$ cat config.mk
export PLATFORM = ihp-sg13g2
export DESIGN_NAME = sincos_lut_pipe_flat
export DESIGN_NICKNAME = d
export VERILOG_FILES = /design/src/rtl/sine_pkg.sv /design/src/rtl/sincos_lut_pipe_if.sv /design/src/rtl/sine_qtr_rom.sv /design/src/rtl/sincos_lut_pipe.sv /design/src/flat_wrapper.sv
export SDC_FILE = /design/constraint.sdc
export NUM_CORES = 1
export LEC_CHECK = 0
export ABC_AREA = 0
export CAP_MARGIN = 30
export CORE_ASPECT_RATIO = 0.8
export CORE_UTILIZATION = 70
export DETAILED_ROUTE_END_ITERATION = 7
export DONT_BUFFER_PORTS = 1
export HOLD_SLACK_MARGIN = 0.02
export PLACE_DENSITY = 0.87
export SYNTH_ARGS = -nofsm -noshare
export SYNTH_HDL_FRONTEND = slang
export SYNTH_SLANG_ARGS = --single-unit
$ cat constraint.sdc
create_clock -name clk -period 1.8 [get_ports clk]
set_input_delay 0.36 -clock clk [delete_from_list [all_inputs] [get_ports clk]]
set_output_delay 0.36 -clock clk [all_outputs]
set_load 0.02 [all_outputs]
$ cat src/rtl/sine_pkg.sv
// Shared quadrant types and elaboration-time helpers for the quarter-wave sine/cosine lookup.
// The table generator runs only at elaboration; nothing here becomes runtime arithmetic.
package sine_pkg;

  typedef enum logic [1:0] {
    Q0 = 2'd0,
    Q1 = 2'd1,
    Q2 = 2'd2,
    Q3 = 2'd3
  } quad_t;

  // Peak amplitude of the stored quarter wave (Q12 scaling).
  localparam int  SINE_AMP = 4095;
  localparam real PI_HALF  = 1.5707963267948966;

  // Odd quadrants read the quarter table mirrored; inverting idx gives N-1-idx.
  // Callers use at most 16 address bits and size-cast the result down to their own width.
  function automatic logic [15:0] fold_addr(input logic [15:0] idx, input quad_t q);
    return (q == Q1 || q == Q3) ? ~idx : idx;
  endfunction

  function automatic logic neg_flag(input quad_t q);
    return (q == Q2 || q == Q3);
  endfunction

  // Taylor series in Horner form, accurate far below one LSB on [0, pi/2].
  function automatic real sin_poly(input real x);
    real x2;
    x2 = x * x;
    return x * (1.0 - x2 / 6.0 * (1.0 - x2 / 20.0 * (1.0 - x2 / 42.0 *
           (1.0 - x2 / 72.0 * (1.0 - x2 / 110.0 * (1.0 - x2 / 156.0 *
           (1.0 - x2 / 210.0 * (1.0 - x2 / 272.0))))))));
  endfunction

  // Entry k of an n-entry quarter table, sampled at the half-step so the mirror is exact.
  function automatic int qtr_entry(input int k, input int n, input int amp);
    real x;
    x = PI_HALF * (real'(k) + 0.5) / real'(n);
    return $rtoi(real'(amp) * sin_poly(x) + 0.5);
  endfunction

endpackage

$ cat src/rtl/sincos_lut_pipe_if.sv
// Phase-in / sample-out valid-ready stream bundle for the sine/cosine lookup pipeline.
interface sincos_lut_pipe_if #(
  parameter int PHASE_WIDTH = 10,
  parameter int DATA_WIDTH  = 16,
  parameter int TAG_WIDTH   = 2
);

  logic                         in_valid;
  logic                         in_ready;
  logic [PHASE_WIDTH-1:0]       in_phase;
  logic [TAG_WIDTH-1:0]         in_tag;
  logic                         out_valid;
  logic                         out_ready;
  logic signed [DATA_WIDTH-1:0] out_sin;
  logic signed [DATA_WIDTH-1:0] out_cos;
  logic [TAG_WIDTH-1:0]         out_tag;

  // Master produces phase words and consumes samples.
  modport master (
    output in_valid, in_phase, in_tag, out_ready,
    input  in_ready, out_valid, out_sin, out_cos, out_tag
  );

  modport slave (
    input  in_valid, in_phase, in_tag, out_ready,
    output in_ready, out_valid, out_sin, out_cos, out_tag
  );

endinterface

$ cat src/rtl/sine_qtr_rom.sv
// Dual-read-port synchronous quarter-wave ROM; contents fixed at elaboration.
// Each port holds its last read while its enable is low, which is how the pipeline stalls.
module sine_qtr_rom
  import sine_pkg::*;
#(
  parameter int    ADDR_WIDTH = 8,
  parameter int    DATA_WIDTH = 16,
  parameter string MEM_FILE   = "sim/sine_qtr_q12.mem"
) (
  input  logic                         clk,
  input  logic                         rd_en_a,
  input  logic [ADDR_WIDTH-1:0]        rd_addr_a,
  output logic signed [DATA_WIDTH-1:0] rd_data_a,
  input  logic                         rd_en_b,
  input  logic [ADDR_WIDTH-1:0]        rd_addr_b,
  output logic signed [DATA_WIDTH-1:0] rd_data_b
);

  localparam int DEPTH = 1 << ADDR_WIDTH;

  logic signed [DATA_WIDTH-1:0] qtr_tbl [DEPTH];
  logic signed [DATA_WIDTH-1:0] rd_data_a_d, rd_data_a_q;
  logic signed [DATA_WIDTH-1:0] rd_data_b_d, rd_data_b_q;

  // The table is computed here from the same formula that produces the MEM_FILE image,
  // so no file has to travel with the netlist; an empty name only marks that intent.
  if (MEM_FILE == "") begin : g_no_image_name
  end

  for (genvar k = 0; k < DEPTH; k++) begin : g_tbl
    assign qtr_tbl[k] = DATA_WIDTH'(qtr_entry(k, DEPTH, SINE_AMP));
  end

  always_comb begin
    rd_data_a_d = rd_en_a ? qtr_tbl[rd_addr_a] : rd_data_a_q;
    rd_data_b_d = rd_en_b ? qtr_tbl[rd_addr_b] : rd_data_b_q;
  end

  // NOTE: ROM read registers carry no reset so the read maps onto block-RAM output registers;
  // valid bits in the pipeline decide whether their contents mean anything.
  always_ff @(posedge clk) begin
    rd_data_a_q <= rd_data_a_d;
    rd_data_b_q <= rd_data_b_d;
  end

  assign rd_data_a = rd_data_a_q;
  assign rd_data_b = rd_data_b_q;

endmodule

$ cat src/rtl/sincos_lut_pipe.sv
// Three-stage quarter-wave sin/cos lookup: fold phase to table address, read, restore sign.
// A single advance signal moves every stage, so a downstream stall freezes the whole pipe.
module sincos_lut_pipe
  import sine_pkg::*;
#(
  parameter int    PHASE_WIDTH = 10,
  parameter int    ADDR_WIDTH  = 8,
  parameter int    DATA_WIDTH  = 16,
  parameter int    TAG_WIDTH   = 2,
  parameter string MEM_FILE    = "sim/sine_qtr_q12.mem"
) (
  input logic              clk,
  input logic              rst_n,
  sincos_lut_pipe_if.slave bus
);

  logic                         advance;
  quad_t                        sin_quad;
  quad_t                        cos_quad;
  logic [ADDR_WIDTH-1:0]        phase_idx;

  logic                         s1_valid_d, s1_valid_q;
  logic [ADDR_WIDTH-1:0]        s1_sin_addr_d, s1_sin_addr_q;
  logic [ADDR_WIDTH-1:0]        s1_cos_addr_d, s1_cos_addr_q;
  logic                         s1_sin_neg_d, s1_sin_neg_q;
  logic                         s1_cos_neg_d, s1_cos_neg_q;
  logic [TAG_WIDTH-1:0]         s1_tag_d, s1_tag_q;

  logic                         s2_valid_d, s2_valid_q;
  logic                         s2_sin_neg_d, s2_sin_neg_q;
  logic                         s2_cos_neg_d, s2_cos_neg_q;
  logic [TAG_WIDTH-1:0]         s2_tag_d, s2_tag_q;
  logic signed [DATA_WIDTH-1:0] rom_sin, rom_cos;

  logic                         out_valid_d, out_valid_q;
  logic signed [DATA_WIDTH-1:0] out_sin_d, out_sin_q;
  logic signed [DATA_WIDTH-1:0] out_cos_d, out_cos_q;
  logic [TAG_WIDTH-1:0]         out_tag_d, out_tag_q;

  // Cosine is sine one quadrant ahead; the wrap from Q3 to Q0 falls out of 2-bit arithmetic.
  always_comb begin
    advance   = !out_valid_q || bus.out_ready;
    sin_quad  = quad_t'(bus.in_phase[PHASE_WIDTH-1 -: 2]);
    cos_quad  = quad_t'(2'(sin_quad) + 2'd1);
    phase_idx = bus.in_phase[PHASE_WIDTH-3 -: ADDR_WIDTH];
  end

  // NOTE: every _d starts from its _q so a stall is an explicit hold and no path leaves
  // a variable unassigned, which would otherwise infer a latch.
  always_comb begin
    s1_valid_d    = s1_valid_q;
    s1_sin_addr_d = s1_sin_addr_q;
    s1_cos_addr_d = s1_cos_addr_q;
    s1_sin_neg_d  = s1_sin_neg_q;
    s1_cos_neg_d  = s1_cos_neg_q;
    s1_tag_d      = s1_tag_q;
    s2_valid_d    = s2_valid_q;
    s2_sin_neg_d  = s2_sin_neg_q;
    s2_cos_neg_d  = s2_cos_neg_q;
    s2_tag_d      = s2_tag_q;
    out_valid_d   = out_valid_q;
    out_sin_d     = out_sin_q;
    out_cos_d     = out_cos_q;
    out_tag_d     = out_tag_q;
    if (advance) begin
      s1_valid_d    = bus.in_valid;
      s1_sin_addr_d = ADDR_WIDTH'(fold_addr(16'(phase_idx), sin_quad));
      s1_cos_addr_d = ADDR_WIDTH'(fold_addr(16'(phase_idx), cos_quad));
      s1_sin_neg_d  = neg_flag(sin_quad);
      s1_cos_neg_d  = neg_flag(cos_quad);
      s1_tag_d      = bus.in_tag;
      s2_valid_d    = s1_valid_q;
      s2_sin_neg_d  = s1_sin_neg_q;
      s2_cos_neg_d  = s1_cos_neg_q;
      s2_tag_d      = s1_tag_q;
      out_valid_d   = s2_valid_q;
      out_sin_d     = s2_sin_neg_q ? -rom_sin : rom_sin;
      out_cos_d     = s2_cos_neg_q ? -rom_cos : rom_cos;
      out_tag_d     = s2_tag_q;
    end
  end

  // NOTE: state registers use non-blocking assignments so every stage samples the
  // pre-edge value of the stage before it, independent of statement order.
  always_ff @(posedge clk or negedge rst_n) begin
    if (!rst_n) begin
      s1_valid_q    <= 1'b0;
      s1_sin_addr_q <= '0;
      s1_cos_addr_q <= '0;
      s1_sin_neg_q  <= 1'b0;
      s1_cos_neg_q  <= 1'b0;
      s1_tag_q      <= '0;
      s2_valid_q    <= 1'b0;
      s2_sin_neg_q  <= 1'b0;
      s2_cos_neg_q  <= 1'b0;
      s2_tag_q      <= '0;
      out_valid_q   <= 1'b0;
      out_sin_q     <= '0;
      out_cos_q     <= '0;
      out_tag_q     <= '0;
    end else begin
      s1_valid_q    <= s1_valid_d;
      s1_sin_addr_q <= s1_sin_addr_d;
      s1_cos_addr_q <= s1_cos_addr_d;
      s1_sin_neg_q  <= s1_sin_neg_d;
      s1_cos_neg_q  <= s1_cos_neg_d;
      s1_tag_q      <= s1_tag_d;
      s2_valid_q    <= s2_valid_d;
      s2_sin_neg_q  <= s2_sin_neg_d;
      s2_cos_neg_q  <= s2_cos_neg_d;
      s2_tag_q      <= s2_tag_d;
      out_valid_q   <= out_valid_d;
      out_sin_q     <= out_sin_d;
      out_cos_q     <= out_cos_d;
      out_tag_q     <= out_tag_d;
    end
  end

  // The ROM read registers form stage 2's data half.
  sine_qtr_rom #(
    .ADDR_WIDTH (ADDR_WIDTH),
    .DATA_WIDTH (DATA_WIDTH),
    .MEM_FILE   (MEM_FILE)
  ) u_rom (
    .clk       (clk),
    .rd_en_a   (advance),
    .rd_addr_a (s1_sin_addr_q),
    .rd_data_a (rom_sin),
    .rd_en_b   (advance),
    .rd_addr_b (s1_cos_addr_q),
    .rd_data_b (rom_cos)
  );

  assign bus.in_ready  = advance;
  assign bus.out_valid = out_valid_q;
  assign bus.out_sin   = out_sin_q;
  assign bus.out_cos   = out_cos_q;
  assign bus.out_tag   = out_tag_q;

endmodule

$ cat src/flat_wrapper.sv
// flat-port wrapper written by rule: the top's interface ports become plain ports
module sincos_lut_pipe_flat import sine_pkg::*;
#(
  parameter int    PHASE_WIDTH = 10,
  parameter int    ADDR_WIDTH  = 8,
  parameter int    DATA_WIDTH  = 16,
  parameter int    TAG_WIDTH   = 2,
  parameter string MEM_FILE    = "                    "
)
  (clk, rst_n, bus_in_valid, bus_in_phase, bus_in_tag, bus_out_ready, bus_in_ready, bus_out_valid, bus_out_sin, bus_out_cos, bus_out_tag);
  sincos_lut_pipe_if #(.PHASE_WIDTH(PHASE_WIDTH), .DATA_WIDTH(DATA_WIDTH), .TAG_WIDTH(TAG_WIDTH)) bus_i ();
  input logic clk;
  input logic rst_n;
  input wire logic [$bits(bus_i.in_valid)-1:0] bus_in_valid;
  input wire logic [$bits(bus_i.in_phase)-1:0] bus_in_phase;
  input wire logic [$bits(bus_i.in_tag)-1:0] bus_in_tag;
  input wire logic [$bits(bus_i.out_ready)-1:0] bus_out_ready;
  output wire logic [$bits(bus_i.in_ready)-1:0] bus_in_ready;
  output wire logic [$bits(bus_i.out_valid)-1:0] bus_out_valid;
  output wire logic [$bits(bus_i.out_sin)-1:0] bus_out_sin;
  output wire logic [$bits(bus_i.out_cos)-1:0] bus_out_cos;
  output wire logic [$bits(bus_i.out_tag)-1:0] bus_out_tag;
  assign bus_i.in_valid = bus_in_valid;
  assign bus_i.in_phase = bus_in_phase;
  assign bus_i.in_tag = bus_in_tag;
  assign bus_i.out_ready = bus_out_ready;
  assign bus_in_ready = bus_i.in_ready;
  assign bus_out_valid = bus_i.out_valid;
  assign bus_out_sin = bus_i.out_sin;
  assign bus_out_cos = bus_i.out_cos;
  assign bus_out_tag = bus_i.out_tag;
  sincos_lut_pipe #(.PHASE_WIDTH(PHASE_WIDTH), .ADDR_WIDTH(ADDR_WIDTH), .DATA_WIDTH(DATA_WIDTH), .TAG_WIDTH(TAG_WIDTH), .MEM_FILE(MEM_FILE)) u_core (.clk(clk), .rst_n(rst_n), .bus(bus_i));
endmodule
$ cat ihp-sg13g2_excerpts/config.mk
# Excerpt of ihp-sg13g2/config.mk
# The design's config.mk overrides what is set with ?=.
export DONT_USE_CELLS += \
sg13g2_lgcp_1 \
sg13g2_sighold \
sg13g2_slgcp_1 \
sg13g2_dfrbp_2
export MIN_ROUTING_LAYER    ?= Metal2
export MAX_ROUTING_LAYER    ?= Metal5
$ cat ihp-sg13g2_excerpts/tech.lef
# Excerpt of ihp-sg13g2/lef/sg13g2_tech.lef
LAYER Metal2
  TYPE ROUTING ;
  DIRECTION VERTICAL ;
  PITCH 0.48 ;
  WIDTH 0.20 ;
END Metal2
LAYER Metal3
  TYPE ROUTING ;
  DIRECTION HORIZONTAL ;
  PITCH 0.42 ;
  WIDTH 0.20 ;
END Metal3
LAYER Metal4
  TYPE ROUTING ;
  DIRECTION VERTICAL ;
  PITCH 0.48 ;
  WIDTH 0.20 ;
END Metal4
LAYER Metal5
  TYPE ROUTING ;
  DIRECTION HORIZONTAL ;
  PITCH 0.42 ;
  WIDTH 0.20 ;
END Metal5
# Excerpt of ihp-sg13g2/lef/sg13g2_stdcell.lef
SITE CoreSite
  CLASS CORE ;
  SIZE 0.48 BY 3.78 ;
END CoreSite
$ cat ihp-sg13g2_excerpts/setRC.tcl
# Excerpt of ihp-sg13g2/setRC.tcl
# kohm/um and pF/um, for estimates until the routed wires are extracted.
set_layer_rc -layer Metal2 -resistance 2.53519E-03 -capacitance 1.69121E-04
set_layer_rc -layer Metal3 -resistance 1.54329E-03 -capacitance 1.82832E-04
set_layer_rc -layer Metal4 -resistance 6.31424E-04 -capacitance 1.66454E-04
set_layer_rc -layer Metal5 -resistance 6.84051E-04 -capacitance 8.57431E-05
set_wire_rc -signal -resistance 2.07259E-03 -capacitance 1.73072E-04
set_wire_rc -clock -resistance 2.48603E-03 -capacitance 1.44812E-04
$ cat ihp-sg13g2_excerpts/cells.lib
/* Parts of the Liberty data used for synthesis and timing (excerpt, values as in the source).
   Cells: for some kinds of gate, the type with the most instances after synthesis of the first run.
   It also covers part of the worst setup path after synthesis of the first run. Delay tables are
   given for some arcs of that path, cut to the rows and columns near its slews and loads. Further
   tables are examples, with their first few index points only. Everything else is left out. */
/* ihp-sg13g2/lib/sg13g2_stdcell_typ_1p20V_25C.lib */
library (sg13g2_stdcell_typ_1p20V_25C) {
  delay_model : table_lookup;
  capacitive_load_unit (1,pf);
  leakage_power_unit : "1pW";
  time_unit : "1ns";
  voltage_unit : "1V";
  nom_temperature : 25;
  nom_voltage : 1.2;
  operating_conditions (sg13g2_stdcell_typ_1p20V_25C) {
    process : 1;
    temperature : 25;
    voltage : 1.2;
  }
  power_lut_template (POWER_7x7ds1) {
    variable_1 : input_transition_time;
    variable_2 : total_output_net_capacitance;
  }
  lu_table_template (TIMING_DELAY_7x7ds1) {
    variable_1 : input_net_transition;
    variable_2 : total_output_net_capacitance;
  }
  cell (sg13g2_a21oi_1) {
    area : 9.072;
    cell_leakage_power : 114.477;
    pin (Y) {
      direction : "output";
      function : "!((A1*A2)+B1)";
    }
    pin (A1) {
      direction : "input";
      capacitance : 0.00301392;
      rise_capacitance : 0.00298592;
      fall_capacitance : 0.00304192;
    }
    pin (A2) {
      direction : "input";
      capacitance : 0.00304949;
      rise_capacitance : 0.00309582;
      fall_capacitance : 0.00300316;
    }
    pin (B1) {
      direction : "input";
      capacitance : 0.00287829;
      rise_capacitance : 0.0029488;
      fall_capacitance : 0.00280779;
    }
  }
  cell (sg13g2_buf_1) {
    area : 7.2576;
    pin (X) {
      direction : "output";
      function : "A";
      timing () {
        related_pin : "A";
        timing_sense : positive_unate;
        timing_type : combinational;
        cell_rise (TIMING_DELAY_7x7ds1) {
          index_1 ("0.0186, 0.0966, 0.174");
          index_2 ("0.001, 0.0234, 0.039, 0.0648, 0.108");
          values ( \
            "0.0497009, 0.115315, 0.158891, 0.230819, 0.350969", \
            "0.0829743, 0.149228, 0.192875, 0.26469, 0.385024", \
            "0.103788, 0.170779, 0.214343, 0.286279, 0.406452" \
          );
        }
      }
    }
    pin (A) {
      direction : "input";
      capacitance : 0.00226339;
      rise_capacitance : 0.00229273;
      fall_capacitance : 0.00223405;
    }
  }
  cell (sg13g2_buf_2) {
    area : 9.072;
    pin (X) {
      direction : "output";
      function : "A";
      timing () {
        related_pin : "A";
        timing_sense : positive_unate;
        timing_type : combinational;
        cell_fall (TIMING_DELAY_7x7ds1) {
          index_1 ("0.0186, 0.0966");
          index_2 ("0.001, 0.0468");
          values ( \
            "0.0610477, 0.122568", \
            "0.0973287, 0.160149" \
          );
        }
      }
    }
    pin (A) {
      direction : "input";
      capacitance : 0.00261926;
      rise_capacitance : 0.002663;
      fall_capacitance : 0.00257552;
    }
  }
  cell (sg13g2_inv_1) {
    area : 5.4432;
    pin (Y) {
      direction : "output";
      function : "!(A)";
      timing () {
        related_pin : "A";
        timing_sense : negative_unate;
        timing_type : combinational;
        cell_rise (TIMING_DELAY_7x7ds1) {
          index_1 ("0.0186, 0.0966");
          index_2 ("0.001, 0.0234, 0.039");
          values ( \
            "0.0205647, 0.0848969, 0.128137", \
            "0.0398334, 0.127379, 0.172342" \
          );
        }
      }
    }
    pin (A) {
      direction : "input";
      capacitance : 0.00286745;
      rise_capacitance : 0.0029192;
      fall_capacitance : 0.00281571;
    }
  }
  cell (sg13g2_nand2_1) {
    area : 7.2576;
    cell_leakage_power : 81.2456;
    pin (Y) {
      direction : "output";
      function : "!(A*B)";
    }
    pin (A) {
      direction : "input";
      capacitance : 0.00288593;
      rise_capacitance : 0.00292764;
      fall_capacitance : 0.00284422;
    }
    pin (B) {
      direction : "input";
      capacitance : 0.00297812;
      rise_capacitance : 0.00309603;
      fall_capacitance : 0.0028602;
    }
  }
  cell (sg13g2_nor2_1) {
    area : 7.2576;
    cell_leakage_power : 82.9235;
    pin (Y) {
      direction : "output";
      function : "!(A+B)";
    }
    pin (A) {
      direction : "input";
      capacitance : 0.00304068;
      rise_capacitance : 0.00301218;
      fall_capacitance : 0.00306918;
    }
    pin (B) {
      direction : "input";
      capacitance : 0.00291906;
      rise_capacitance : 0.00299277;
      fall_capacitance : 0.00284534;
    }
  }
  cell (sg13g2_nor2b_1) {
    area : 9.072;
    pin (Y) {
      direction : "output";
      function : "!(A+!B_N)";
      timing () {
        related_pin : "A";
        timing_sense : negative_unate;
        timing_type : combinational;
        cell_fall (TIMING_DELAY_7x7ds1) {
          index_1 ("0.0186, 0.0966, 0.174");
          index_2 ("0.001, 0.0234, 0.039");
          values ( \
            "0.0218649, 0.0737125, 0.108211", \
            "0.0430792, 0.119788, 0.157283", \
            "0.0544813, 0.15415, 0.198173" \
          );
        }
      }
    }
    pin (A) {
      direction : "input";
      capacitance : 0.00292348;
      rise_capacitance : 0.00299738;
      fall_capacitance : 0.00284958;
    }
    pin (B_N) {
      direction : "input";
      capacitance : 0.00226593;
      rise_capacitance : 0.00229613;
      fall_capacitance : 0.00223574;
    }
  }
  cell (sg13g2_o21ai_1) {
    area : 9.072;
    cell_leakage_power : 126.64;
    pin (Y) {
      direction : "output";
      function : "!((A1+A2)*B1)";
      internal_power () {
        related_pin : "B1";
        rise_power (POWER_7x7ds1) {
          index_1 ("0.0186, 0.0966");
          index_2 ("0.001, 0.0234, 0.039");
          values ( \
            "0.00172614, 0.00224959, 0.00224182", \
            "0.00156982, 0.00200902, 0.00204874" \
          );
        }
      }
    }
    pin (A1) {
      direction : "input";
      capacitance : 0.00337155;
      rise_capacitance : 0.00346418;
      fall_capacitance : 0.00327892;
    }
    pin (A2) {
      direction : "input";
      capacitance : 0.0033406;
      rise_capacitance : 0.00352754;
      fall_capacitance : 0.00315366;
    }
    pin (B1) {
      direction : "input";
      capacitance : 0.00320963;
      rise_capacitance : 0.00329962;
      fall_capacitance : 0.00311964;
    }
  }
}
# Use of the excerpt's cells after synthesis of the first run
# cell n total_area_um2
set synth_cells_by_type {}
lappend synth_cells_by_type {o21ai_1 262 2376.9}
lappend synth_cells_by_type {nand2_1 169 1226.5}
lappend synth_cells_by_type {a21oi_1 165 1496.9}
lappend synth_cells_by_type {nor2_1 146 1059.6}
lappend synth_cells_by_type {buf_2 86 780.2}
lappend synth_cells_by_type {buf_1 50 362.9}
lappend synth_cells_by_type {nor2b_1 43 390.1}
lappend synth_cells_by_type {inv_1 24 130.6}
lappend synth_cells_by_type {{other types (30)} 631 10562.9}
lappend synth_cells_by_type {{all cells} 1576 18386.6}

# Cell delays on the worst setup path before layout of the first run
# OpenSTA, ideal clock, no wires.
dict set report synth_launch {
  kind {input port to output port}
  input_arrival_ns 0.3600
}
# cell arc edges input_transition_ns load_cap_pF arc_delay_ns t_out_ns
set synth_path_arcs {}
lappend synth_path_arcs {nor2b_1 {A to Y} {rise to fall} 0.0000 0.0026 0.0200 0.3800}
lappend synth_path_arcs {buf_2 {A to X} {fall to fall} 0.0241 0.0169 0.0850 0.4650}
lappend synth_path_arcs {inv_1 {A to Y} {fall to rise} 0.0389 0.0054 0.0395 0.5046}
lappend synth_path_arcs {buf_1 {A to X} {rise to rise} 0.0341 0.0296 0.1395 0.6441}
lappend synth_path_arcs {buf_1 {A to X} {rise to rise} 0.1289 0.0472 0.2246 0.8687}
dict set report synth_path_end {
  t_arrival_ns 0.8687
  required_time_ns 1.4400
  setup_slack_ns 0.5713
}

==> reports/metrics.csv, run 1 <==
metric,value,unit
outcome,"complete, but fails checks",
failing checks,fanout limit,
Mapped Cells,1576,
post-detail-place hpwl,43.4,mm
Yosys top cell by area,dfrbpq_1,
Final Total Pwr,12.9,mW
worst-path cell chain,"buf_2, buf_2, buf_1, or2_1, o21ai_1, a21oi_1, or3_1, a221oi_1, a21o_1",
fin crit share,0.951,
Clk pwr share,0.153,
Setup TNS,0,ps
most common flop cell mapped by yosys,dfrbpq_1,
Power Density,653,mW/mm²
Worst Setup End Kind,flop,
WL final,58.0,mm
Hold Fails Final Rpt,0,
Inserted Diodes,0,
critical path's most frequent cell,buf_2,
root buffer cell,buf_8,
final std cells w/o fill,1733,
CP max FO,8,
DRT iter0 DRCs,1934,
count of hold-fix buffers inserted at cts,0,
chip height,180,µm
sequential power share,0.318,
total track usage,0.195,
"Clk Latency, worst-skew pair",310,ps
Util after Layout,0.780,
worst slew pin tran,512,ps
nets,1750,
overflow left after global routing,0,
Final Max Tran Viols,0,
CTS sink count,79,
Critical Path Slowest Stage Cell,dfrbpq_1,
TritonCTS clock tree,built,
Metal3 WL post-DR,25.7,mm
NetSw,5.79,mW
number of max-cap violations,0,
# IOs,52,
number of synthesized register bits,79,
via density per instance,8.12,
Sw Ratio,0.450,
Post-Synthesis Cell Area,0.0184,mm²
routed length on Metal2,20.6,mm
combinational power share,0.529,
DRT Pass-1 Iters,5,
Min-Delay Path Class,in2async,
vias in the first global route,12900,
via count,14100,
global-route wire length before repair,88.3,mm
Placed Cells,1714,
Tmin final,1710,ps
Tap Cells,0,
Clock Path Buffers,2,
input/output buffers,0,
startpoint types,flop,
Synth area leaders,"dfrbpq_1, o21ai_1, a21oi_1",
Filler Cells Inserted,1065,
Die Area,0.0389,mm²
Yosys warnings,1,
Synth Area per Inst,11.7,µm²
Starting Density,0.729,
"Seq/Total Area, Yosys",0.210,
die width,216,µm
"Area growth, synth to finish",7.01,%
cell row count,37,
critical path required time,1980,ps
relative slew slack,0.796,
maximum operating frequency,584,MHz
GPL Wtd Cong,0.653,
initial antenna violation count,0,
Synth top area share,0.210,
family with the most delay on the worst path,compound AO/OA/AOI/OAI gates,
CTS buffer count,17,
critical path class,reg2reg,
CP arrival,1890,ps
DRC violations left,0,
largest net degree at the start of global routing,56,
max-fanout violation count,1,
core area,0.0252,mm²
CP peak stage delay,230,ps
P_int,7.06,mW
Clock Skew,16.0,ps
Leakage Power,486,nW
wire length on Metal4,8.33,mm
share of cells above drive strength 1,0.0635,
Clock Pin Slew Worst Setup and Hold Paths,30,ps
Unique masters post-synth,38,
ANT nets after route,0,
Finish-stage setup viols,0,
WL per Instance,33.5,µm
Worst IR Drop VDD,8.89,mV
RSZ-0062 raised after global routing,no,
CP Buf/Inv Count,3,
number of H-tree levels,4,
metal layers:
| metal | GRT usage | part of all wire |
|---|---|---|
| Metal3 | 0.320 | 0.44 |
| Metal2 | 0.431 | 0.35 |
| Metal5 | 0.0199 | 0.060 |
| Metal4 | 0.0216 | 0.14 |
layout make-up:
cell class,count,area [µm²],area share
clock inverters,1,5.44,0.000277
tie cells,24,174,0.00885
inverters,30,180,0.00913
multi-input cells,1275,12300,0.623
flip-flops and latches,79,3870,0.197
repair buffers,307,2450,0.124
clock buffers,17,749,0.0381
path summary, 6_finish.rpt:
| path | from | end | slack (ps) | cells after the start |
|---|---|---|---|---|
| setup / recovery | u_core.s1_cos_addr_q[0]$_DFFE_PN0P_ | u_core.u_rom.rd_data_b[9]$_DFFE_PP_ | 90 | 9 |
| hold / removal | rst_n | u_core.s1_cos_addr_q[1]$_DFFE_PN0P_ | 160 | 0 |
| setup reg to reg | u_core.s1_cos_addr_q[0]$_DFFE_PN0P_ | u_core.u_rom.rd_data_b[9]$_DFFE_PP_ | 90 | 9 |
| hold reg to reg | u_core.s2_valid_q$_DFFE_PN0P_ | u_core.bus.out_valid$_DFFE_PN0P_ | 310 | 1 |
| max in group asynchronous | rst_n | u_core.bus.out_tag[1]$_DFFE_PN0P_ | 1570 | 0 |
| min in group clk | bus_in_tag[0] | u_core.s1_tag_q[0]$_DFFE_PN0P_ | 200 | 1 |
cell families (layout without fill, tap and decap cells):
logic type	Yosys count	after routing	share of synthesized area
xor+xnor	37	37	0.0292
other cells	1	24	0.000395
buf+inv	221	355	0.123
simple gates	624	624	0.290
compound gates	594	594	0.327
flops	79	79	0.210
mux	20	20	0.0197
power groups by stage:
stage | registers (mW) | logic (mW) | clock network (mW)
after detailed placement | 4.09 | 6.27 | 0
after global routing | 4.15 | 7.16 | 2.03
after global placement | 4.03 | 6.09 | 0
after floorplan | 3.75 | 4.88 | 0
final | 4.09 | 6.80 | 1.96
after CTS | 4.09 | 6.43 | 1.96
cell usage in the layout (no fill, tap or decap), types with 3 or more instances in the layout:
cell type / synthesis / layout
dfrbpq_1: 79 / 79
nor2_2: 12 / 12
inv_1: 24 / 24
buf_8: 16 / 7
buf_16: 0 / 16
nand4_1: 13 / 13
and2_1: 22 / 22
nand2_1: 169 / 169
inv_2: 5 / 6
nand2b_2: 4 / 4
mux2_1: 20 / 20
buf_2: 86 / 39
or3_1: 3 / 3
nand3_1: 53 / 53
nand3b_1: 6 / 6
nor3_1: 45 / 45
o21ai_1: 262 / 262
nand2b_1: 51 / 51
a22oi_1: 61 / 61
xor2_1: 20 / 20
nor2_1: 146 / 146
nor4_1: 13 / 13
xnor2_1: 17 / 17
nor2b_1: 43 / 42
buf_4: 39 / 7
or2_1: 17 / 17
and3_1: 6 / 6
tiehi: 1 / 24
nor2b_2: 10 / 11
a221oi_1: 72 / 72
buf_1: 50 / 255
nand2_2: 4 / 4
a21o_1: 34 / 34
a21oi_1: 165 / 165
synth_stat cells, types with 20 or more instances:
cell / count
a21o_1: 34
a21oi_1: 165
a221oi_1: 72
a22oi_1: 61
and2_1: 22
buf_1: 50
buf_2: 86
buf_4: 39
dfrbpq_1: 79
inv_1: 24
mux2_1: 20
nand2_1: 169
nand2b_1: 51
nand3_1: 53
nor2_1: 146
nor2b_1: 43
nor3_1: 45
o21ai_1: 262
xor2_1: 20
sequential cells by signal (all words and copies together) (netlist names), 2 cells and up:
register and cells:
u_core.s1_tag_q 2, u_core.bus.out_sin 13, u_core.bus.out_tag 2, u_core.s1_sin_addr_q 8, u_core.s1_cos_addr_q 8, u_core.s2_tag_q 2
u_core.u_rom.rd_data_b 12, u_core.u_rom.rd_data_a 12, u_core.bus.out_cos 13
stage by stage:
step / hold WS [ps] / cell area, µm² / setup slack [ps]
2_1_floorplan: 262 / 18600 / 571
3_3_place_gp: 265 / 18900 / 237
3_5_place_dp: 290 / 18900 / 177
4_1_cts: 175 / 19700 / 50.5
5_1_grt: 171 / 19700 / 5.94
6_report: 158 / 19700 / 89.1
repair_timing:
item,in CTS,in global routing
endpoints found under the setup margin,0,2
setup buffers,0,1
resized for setup,0,2
No activity file was read; power rests on OpenSTA's default activity.
==> inputs of run 2 (changes only) <==
- CORE_UTILIZATION: 70 -> 67
- PLACE_DENSITY: 0.87 -> 0.84
- clock period: 1.8 -> 1.6 ns (I/O delays scaled with it)
==> run 2 against run 1 <==
The flow still finishes with violations (fanout limit). Die area rose by 3.7%. Register-to-register slack got worse by 40 ps. First-iteration DRC count fell by 0.93%. Cell area rose by 2.4%. Combinational power rose by 17%. Wire length barely moved. Count of clock-buffer cells in the layout did not move. Clock power rose by 15%. Utilization fell by 2.1 points. Total power rose by 14%. Fmax rose by 10%. Highest routed layer unchanged.
==> reports/metrics.csv, run 2 (synthesis gave the netlist of run 1 again) <==
metric,value,unit
family with the most delay on the worst path,simple AND/OR/NAND/NOR gates,
Clock Pin Slew Worst Setup and Hold Paths,30,ps
CP Buf/Inv Count,2,
relative slew slack,0.858,
DRT Pass-1 Iters,5,
placed cell areas,0.0193,mm²
WL per Instance,33.0,µm
failing checks,fanout limit,
Die Area,0.0403,mm²
crit path launch,u_core.s1_sin_addr_q[0]$_DFFE_PN0P_,
register area,0.00388,mm²
Tap Cells,0,
input/output buffers,0,
number of H-tree levels,4,
global-route wire length before repair,87.3,mm
Finish-stage setup viols,0,
CTS buffer count,17,
"most common cell after layout, fill and taps aside",o21ai_1,
worst slew pin tran,356,ps
Tmin final,1550,ps
Filler Cells Inserted,1235,
Starting Density,0.693,
Worst R2R Start,u_core.s1_sin_addr_q[0]$_DFFE_PN0P_,
reg-to-reg endpoint,u_core.u_rom.rd_data_a[6]$_DFFE_PP_,
CP peak stage delay,260,ps
Worst Setup End Kind,flop,
nets,1775,
via density per instance,7.83,
CTS sink count,79,
outcome,"complete, but fails checks",
number of max-cap violations,0,
"Area growth, synth to finish",9.55,%
DRT iter0 DRCs,1916,
chip height,183,µm
overflow left after global routing,0,
multi-input logic area,0.0123,mm²
root buffer cell,buf_8,
fin crit share,0.970,
critical path required time,1770,ps
Min-Delay Path Class,in2async,
maximum operating frequency,644,MHz
design area,0.0201,mm²
core area,0.0265,mm²
# IOs,52,
Inserted Diodes,0,
Util after Layout,0.759,
ANT nets after route,0,
CP max FO,6,
GPL Wtd Cong,0.661,
vias in the first global route,12800,
CP endpoint,u_core.u_rom.rd_data_a[6]$_DFFE_PP_,
Worst IR Drop VDD,10.5,mV
Final Max Tran Viols,0,
die width,220,µm
largest net degree at the start of global routing,56,
WL final,58.0,mm
post-detail-place hpwl,43.3,mm
Stages on worst setup path,9,
startpoint types,flop,
cell row count,38,
via count,13800,
Power Density,731,mW/mm²
critical path class,reg2reg,
initial antenna violation count,0,
"Clk Latency, worst-skew pair",300,ps
max-fanout violation count,1,
Clock Path Buffers,2,
CP arrival,1730,ps
Reg2Reg Setup Slack,50,ps
Clock Skew,10.4,ps
Leakage Power,531,nW
Critical Path Slowest Stage Cell,dfrbpq_1,
TritonCTS clock tree,built,
total track usage,0.186,
Worst Reg2Reg Path Length in Cells,9,
"commonest non-fill, non-tap cells in the layout","o21ai_1, buf_1, a21oi_1, nand2_1, nor2_1",
share of cells above drive strength 1,0.0887,
worst-path cell chain,"buf_1, nand2b_1, buf_1, nand2_1, a22oi_1, o21ai_1, a221oi_1, or3_1, a22oi_1",
Hold Fails Final Rpt,0,
DRC violations left,0,
-- run 2: changes by cell type in the layout (fill, tap and decap cells not counted), moves of 4 or more --
cell      change
buf_1         -5
buf_2        +18
buf_8        +12
dfrbpq_1      -4
dfrbpq_2      +4
nand2_1       -4
nand2_2       +4
-- run 2: worst min-delay path by stage --
| stage | endpoint | slack [ps] | cells after the start | start |
|---|---|---|---|---|
| floorplan | u_core.s1_cos_neg_q$_DFFE_PN0P_ | 260 | 2 | u_core.s1_cos_neg_q$_DFFE_PN0P_ |
| global placement | u_core.bus.out_valid$_DFFE_PN0P_ | 270 | 1 | u_core.s2_valid_q$_DFFE_PN0P_ |
| detailed placement | u_core.bus.out_valid$_DFFE_PN0P_ | 280 | 1 | u_core.s2_valid_q$_DFFE_PN0P_ |
| CTS | u_core.s1_cos_addr_q[3]$_DFFE_PN0P_ | 150 | 0 | rst_n |
| global route | u_core.s1_tag_q[1]$_DFFE_PN0P_ | 140 | 1 | bus_in_tag[1] |
| finish | u_core.s1_cos_addr_q[3]$_DFFE_PN0P_ | 130 | 0 | rst_n |
-- run 2: timing repair --
action                     CTS  global route
hold buffers                 0             0
gates resized for setup      3            26
setup buffers                0             2
pin swaps                    0             2
gates cloned                 0             0
setup endpoints to repair    1            12
-- run 2: report_power, final --
group	internal [mW]	switching, mW
Sequential	3.76	0.778
Combinational	2.89	5.04
Clock	1.50	0.751
Total	8.14	6.57
-- run 2: per-layer routing --
metal | GRT usage | wire (µm)
Metal2 | 0.394 | 20800
Metal3 | 0.324 | 27000
Metal4 | 0.0162 | 7400
Metal5 | 0.0172 | 2720
-- run 2: worst register-to-register path: cells and delay by family (launching register included) --
kind / cells / stage delay, ps
flip-flops: 1 / 260
buffers and inverters: 2 / 310
AND/OR/NAND/NOR: 3 / 420
AO/OA/AOI/OAI: 4 / 420
-- run 2: final cells by class --
cell class | count | area share
Timing Repair Buffer | 332 | 0.142
Sequential cell | 79 | 0.192
Multi-Input combinational cell | 1275 | 0.611
Tie cell | 24 | 0.00865
Clock inverter | 1 | 0.000270
Clock buffer | 17 | 0.0372
Inverter | 30 | 0.00892
-- run 2: stage by stage --
| stage | std cells | worst slack (ps) | hold slack, ps | TNS (ps) | power, mW |
|---|---|---|---|---|---|
| 2_1_floorplan | 1599 | 440 | 262 | 0 | 9.71 |
| 3_3_place_gp | 1738 | 99.7 | 266 | 0 | 11.6 |
| 3_5_place_dp | 1738 | 49.0 | 282 | 0 | 11.8 |
| 4_1_cts | 1756 | 42.7 | 146 | 0 | 14.2 |
| 5_1_grt | 1758 | -2.03 | 142 | -2.03 | 15.3 |
| 6_report | 1758 | 48.2 | 127 | 0 | 14.7 |
==> inputs of run 3 (changes only) <==
--- a/config.mk
+++ b/config.mk
@@ -11,2 +11,3 @@
 export CORE_UTILIZATION = 67
+export CTS_CLUSTER_DIAMETER = 80
 export DETAILED_ROUTE_END_ITERATION = 7
--- a/constraint.sdc
+++ b/constraint.sdc
@@ -3,2 +3,2 @@
 set_output_delay 0.32 -clock clk [all_outputs]
-set_load 0.02 [all_outputs]
+set_load 0.01 [all_outputs]
==> run 3 against run 2 <==
The flow still finishes with violations (fanout limit). Critical path type unchanged. Sequential cell count stayed put. Wire length is 1.9% lower. Hold slack worse by 2.1 ps. Cell area is 0.23% higher. Non-clock buffer count is 3 higher. Fmax is 2.6% lower. Die area stayed put. Combinational power hardly changed.
==> reports/metrics.csv, run 3 (synthesis gave the netlist of run 1 again) <==
metric,value,unit
CP arrival,1770,ps
RSZ-0062 raised after global routing,yes,
initial antenna violation count,0,
DRT iter0 DRCs,1988,
Inserted Diodes,0,
reg-to-reg endpoint,u_core.u_rom.rd_data_b[1]$_DFFE_PP_,
DRC violations left,0,
TritonCTS clock tree,built,
Clock Path Buffers,2,
wire length on Metal4,7.62,mm
share of cells above drive strength 1,0.0886,
maximum operating frequency,628,MHz
Worst R2R Start,u_core.s1_cos_addr_q[3]$_DFFE_PN0P_,
Post-Place Setup Slack,-33.8,ps
Util after Layout,0.761,
post-route setup slack,7.15,ps
Placed Cells,1738,
routed length on Metal2,19.9,mm
GPL Wtd Cong,0.696,
input/output buffers,0,
Starting Density,0.693,
nets,1778,
via density per instance,7.89,
largest net degree at the start of global routing,56,
Clock Pin Slew Worst Setup and Hold Paths,30,ps
highest routed layer,Metal5,
Finish-stage setup viols,0,
outcome,"complete, but fails checks",
Die Area,0.0403,mm²
Tap Cells,0,
Clock Skew,10.7,ps
max-fanout violation count,1,
CP max FO,8,
number of max-cap violations,0,
Setup TNS,0,ps
"commonest non-fill, non-tap cells in the layout","o21ai_1, buf_1, nand2_1",
Final Hold Slack,125,ps
CTS sink count,79,
Metal3 WL post-DR,26.3,mm
relative slew slack,0.854,
Leakage Power,526,nW
Worst Setup End Kind,flop,
failing checks,fanout limit,
"Clk Latency, worst-skew pair",300,ps
critical path class,reg2reg,
WL final,56.9,mm
worst slew pin tran,367,ps
number of H-tree levels,4,
fin crit share,0.996,
ANT nets after route,0,
Final Max Tran Viols,0,
post-detail-place hpwl,43.6,mm
startpoint types,flop,
Worst IR Drop VDD,15.9,mV
root buffer cell,buf_8,
CTS buffer count,17,
overflow left after global routing,0,
Hold Fails Final Rpt,0,
core area,0.0265,mm²
chip height,183,µm
final std cells w/o fill,1761,
Reg2Reg Setup Slack,7,ps
"most common cell after layout, fill and taps aside",o21ai_1,
# IOs,52,
via count,13900,
Power Density,720,mW/mm²
Worst Reg2Reg Path Length in Cells,9,
Min-Delay Path Class,in2async,
vias in the first global route,12900,
WL per Instance,32.3,µm
DRT Pass-1 Iters,5,
die width,220,µm
"Area growth, synth to finish",9.81,%
global-route wire length before repair,86.6,mm
critical path required time,1780,ps
total track usage,0.183,
cell row count,38,
Filler Cells Inserted,1234,
Tmin final,1590,ps
run 3: cell type report:
class / count / area, µm² / share of cell area
clock buffer: 17 / 749 / 0.0371
inverter: 30 / 180 / 0.00890
timing repair buffer: 335 / 2910 / 0.144
multi-input combinational: 1275 / 12300 / 0.609
tie: 24 / 174 / 0.00863
clock inverter: 1 / 5.44 / 0.000270
sequential: 79 / 3880 / 0.192
run 3: worst max-delay path: stages, from the launching register on:
cell and delay (ps):
dfrbpq_1 200, buf_8 100, buf_8 80, buf_1 150
nor2_1 330, a21oi_1 130, nand3_1 80, a21oi_1 100
nor4_2 170, mux2_1 140
run 3: worst max path at each step:
stage / from / endpoint / slack [ps] / cells after the start
6_report: u_core.s1_cos_addr_q[3]$_DFFE_PN0P_ / u_core.u_rom.rd_data_b[1]$_DFFE_PP_ / 7 / 9
4_1_cts: u_core.s1_sin_addr_q[3]$_DFFE_PN0P_ / u_core.u_rom.rd_data_a[0]$_DFFE_PP_ / 20 / 10
2_1_floorplan: u_core.s1_cos_addr_q[5]$_DFFE_PN0P_ / u_core.u_rom.rd_data_b[0]$_DFFE_PP_ / 440 / 9
3_5_place_dp: u_core.s1_cos_addr_q[4]$_DFFE_PN0P_ / u_core.u_rom.rd_data_b[1]$_DFFE_PP_ / -30 / 8
5_1_grt: u_core.s1_cos_addr_q[0]$_DFFE_PN0P_ / u_core.u_rom.rd_data_b[0]$_DFFE_PP_ / -30 / 10
3_3_place_gp: u_core.s1_cos_addr_q[4]$_DFFE_PN0P_ / u_core.u_rom.rd_data_b[1]$_DFFE_PP_ / 2 / 8
run 3: where the power goes:
group          total, mW  internal [mW]  switching (mW)
sequential          4.36           3.76           0.598
combinational       7.93           2.91            5.02
clock               2.24           1.50           0.746
run 3: what timing repair did:
item,4_1_cts,5_1_grt
pin swaps,1,2
endpoints found under the setup margin,1,16
setup buffers,1,4
resized for setup,2,24
hold buffers,0,0
hold endpoints to repair,0,0
run 3: stage by stage:
step / cell area, µm² / power, mW
2_1_floorplan: 18600 / 9.56
3_3_place_gp: 19300 / 11.5
3_5_place_dp: 19300 / 11.7
4_1_cts: 20100 / 14.1
5_1_grt: 20200 / 15.1
6_report: 20200 / 14.5
run 3: per-layer routing:
metal / GRT usage / vias up
Metal1: - / 5983
Metal2: 0.385 / 6019
Metal3: 0.311 / 1617
Metal4: 0.0153 / 271
Metal5: 0.0243 / -
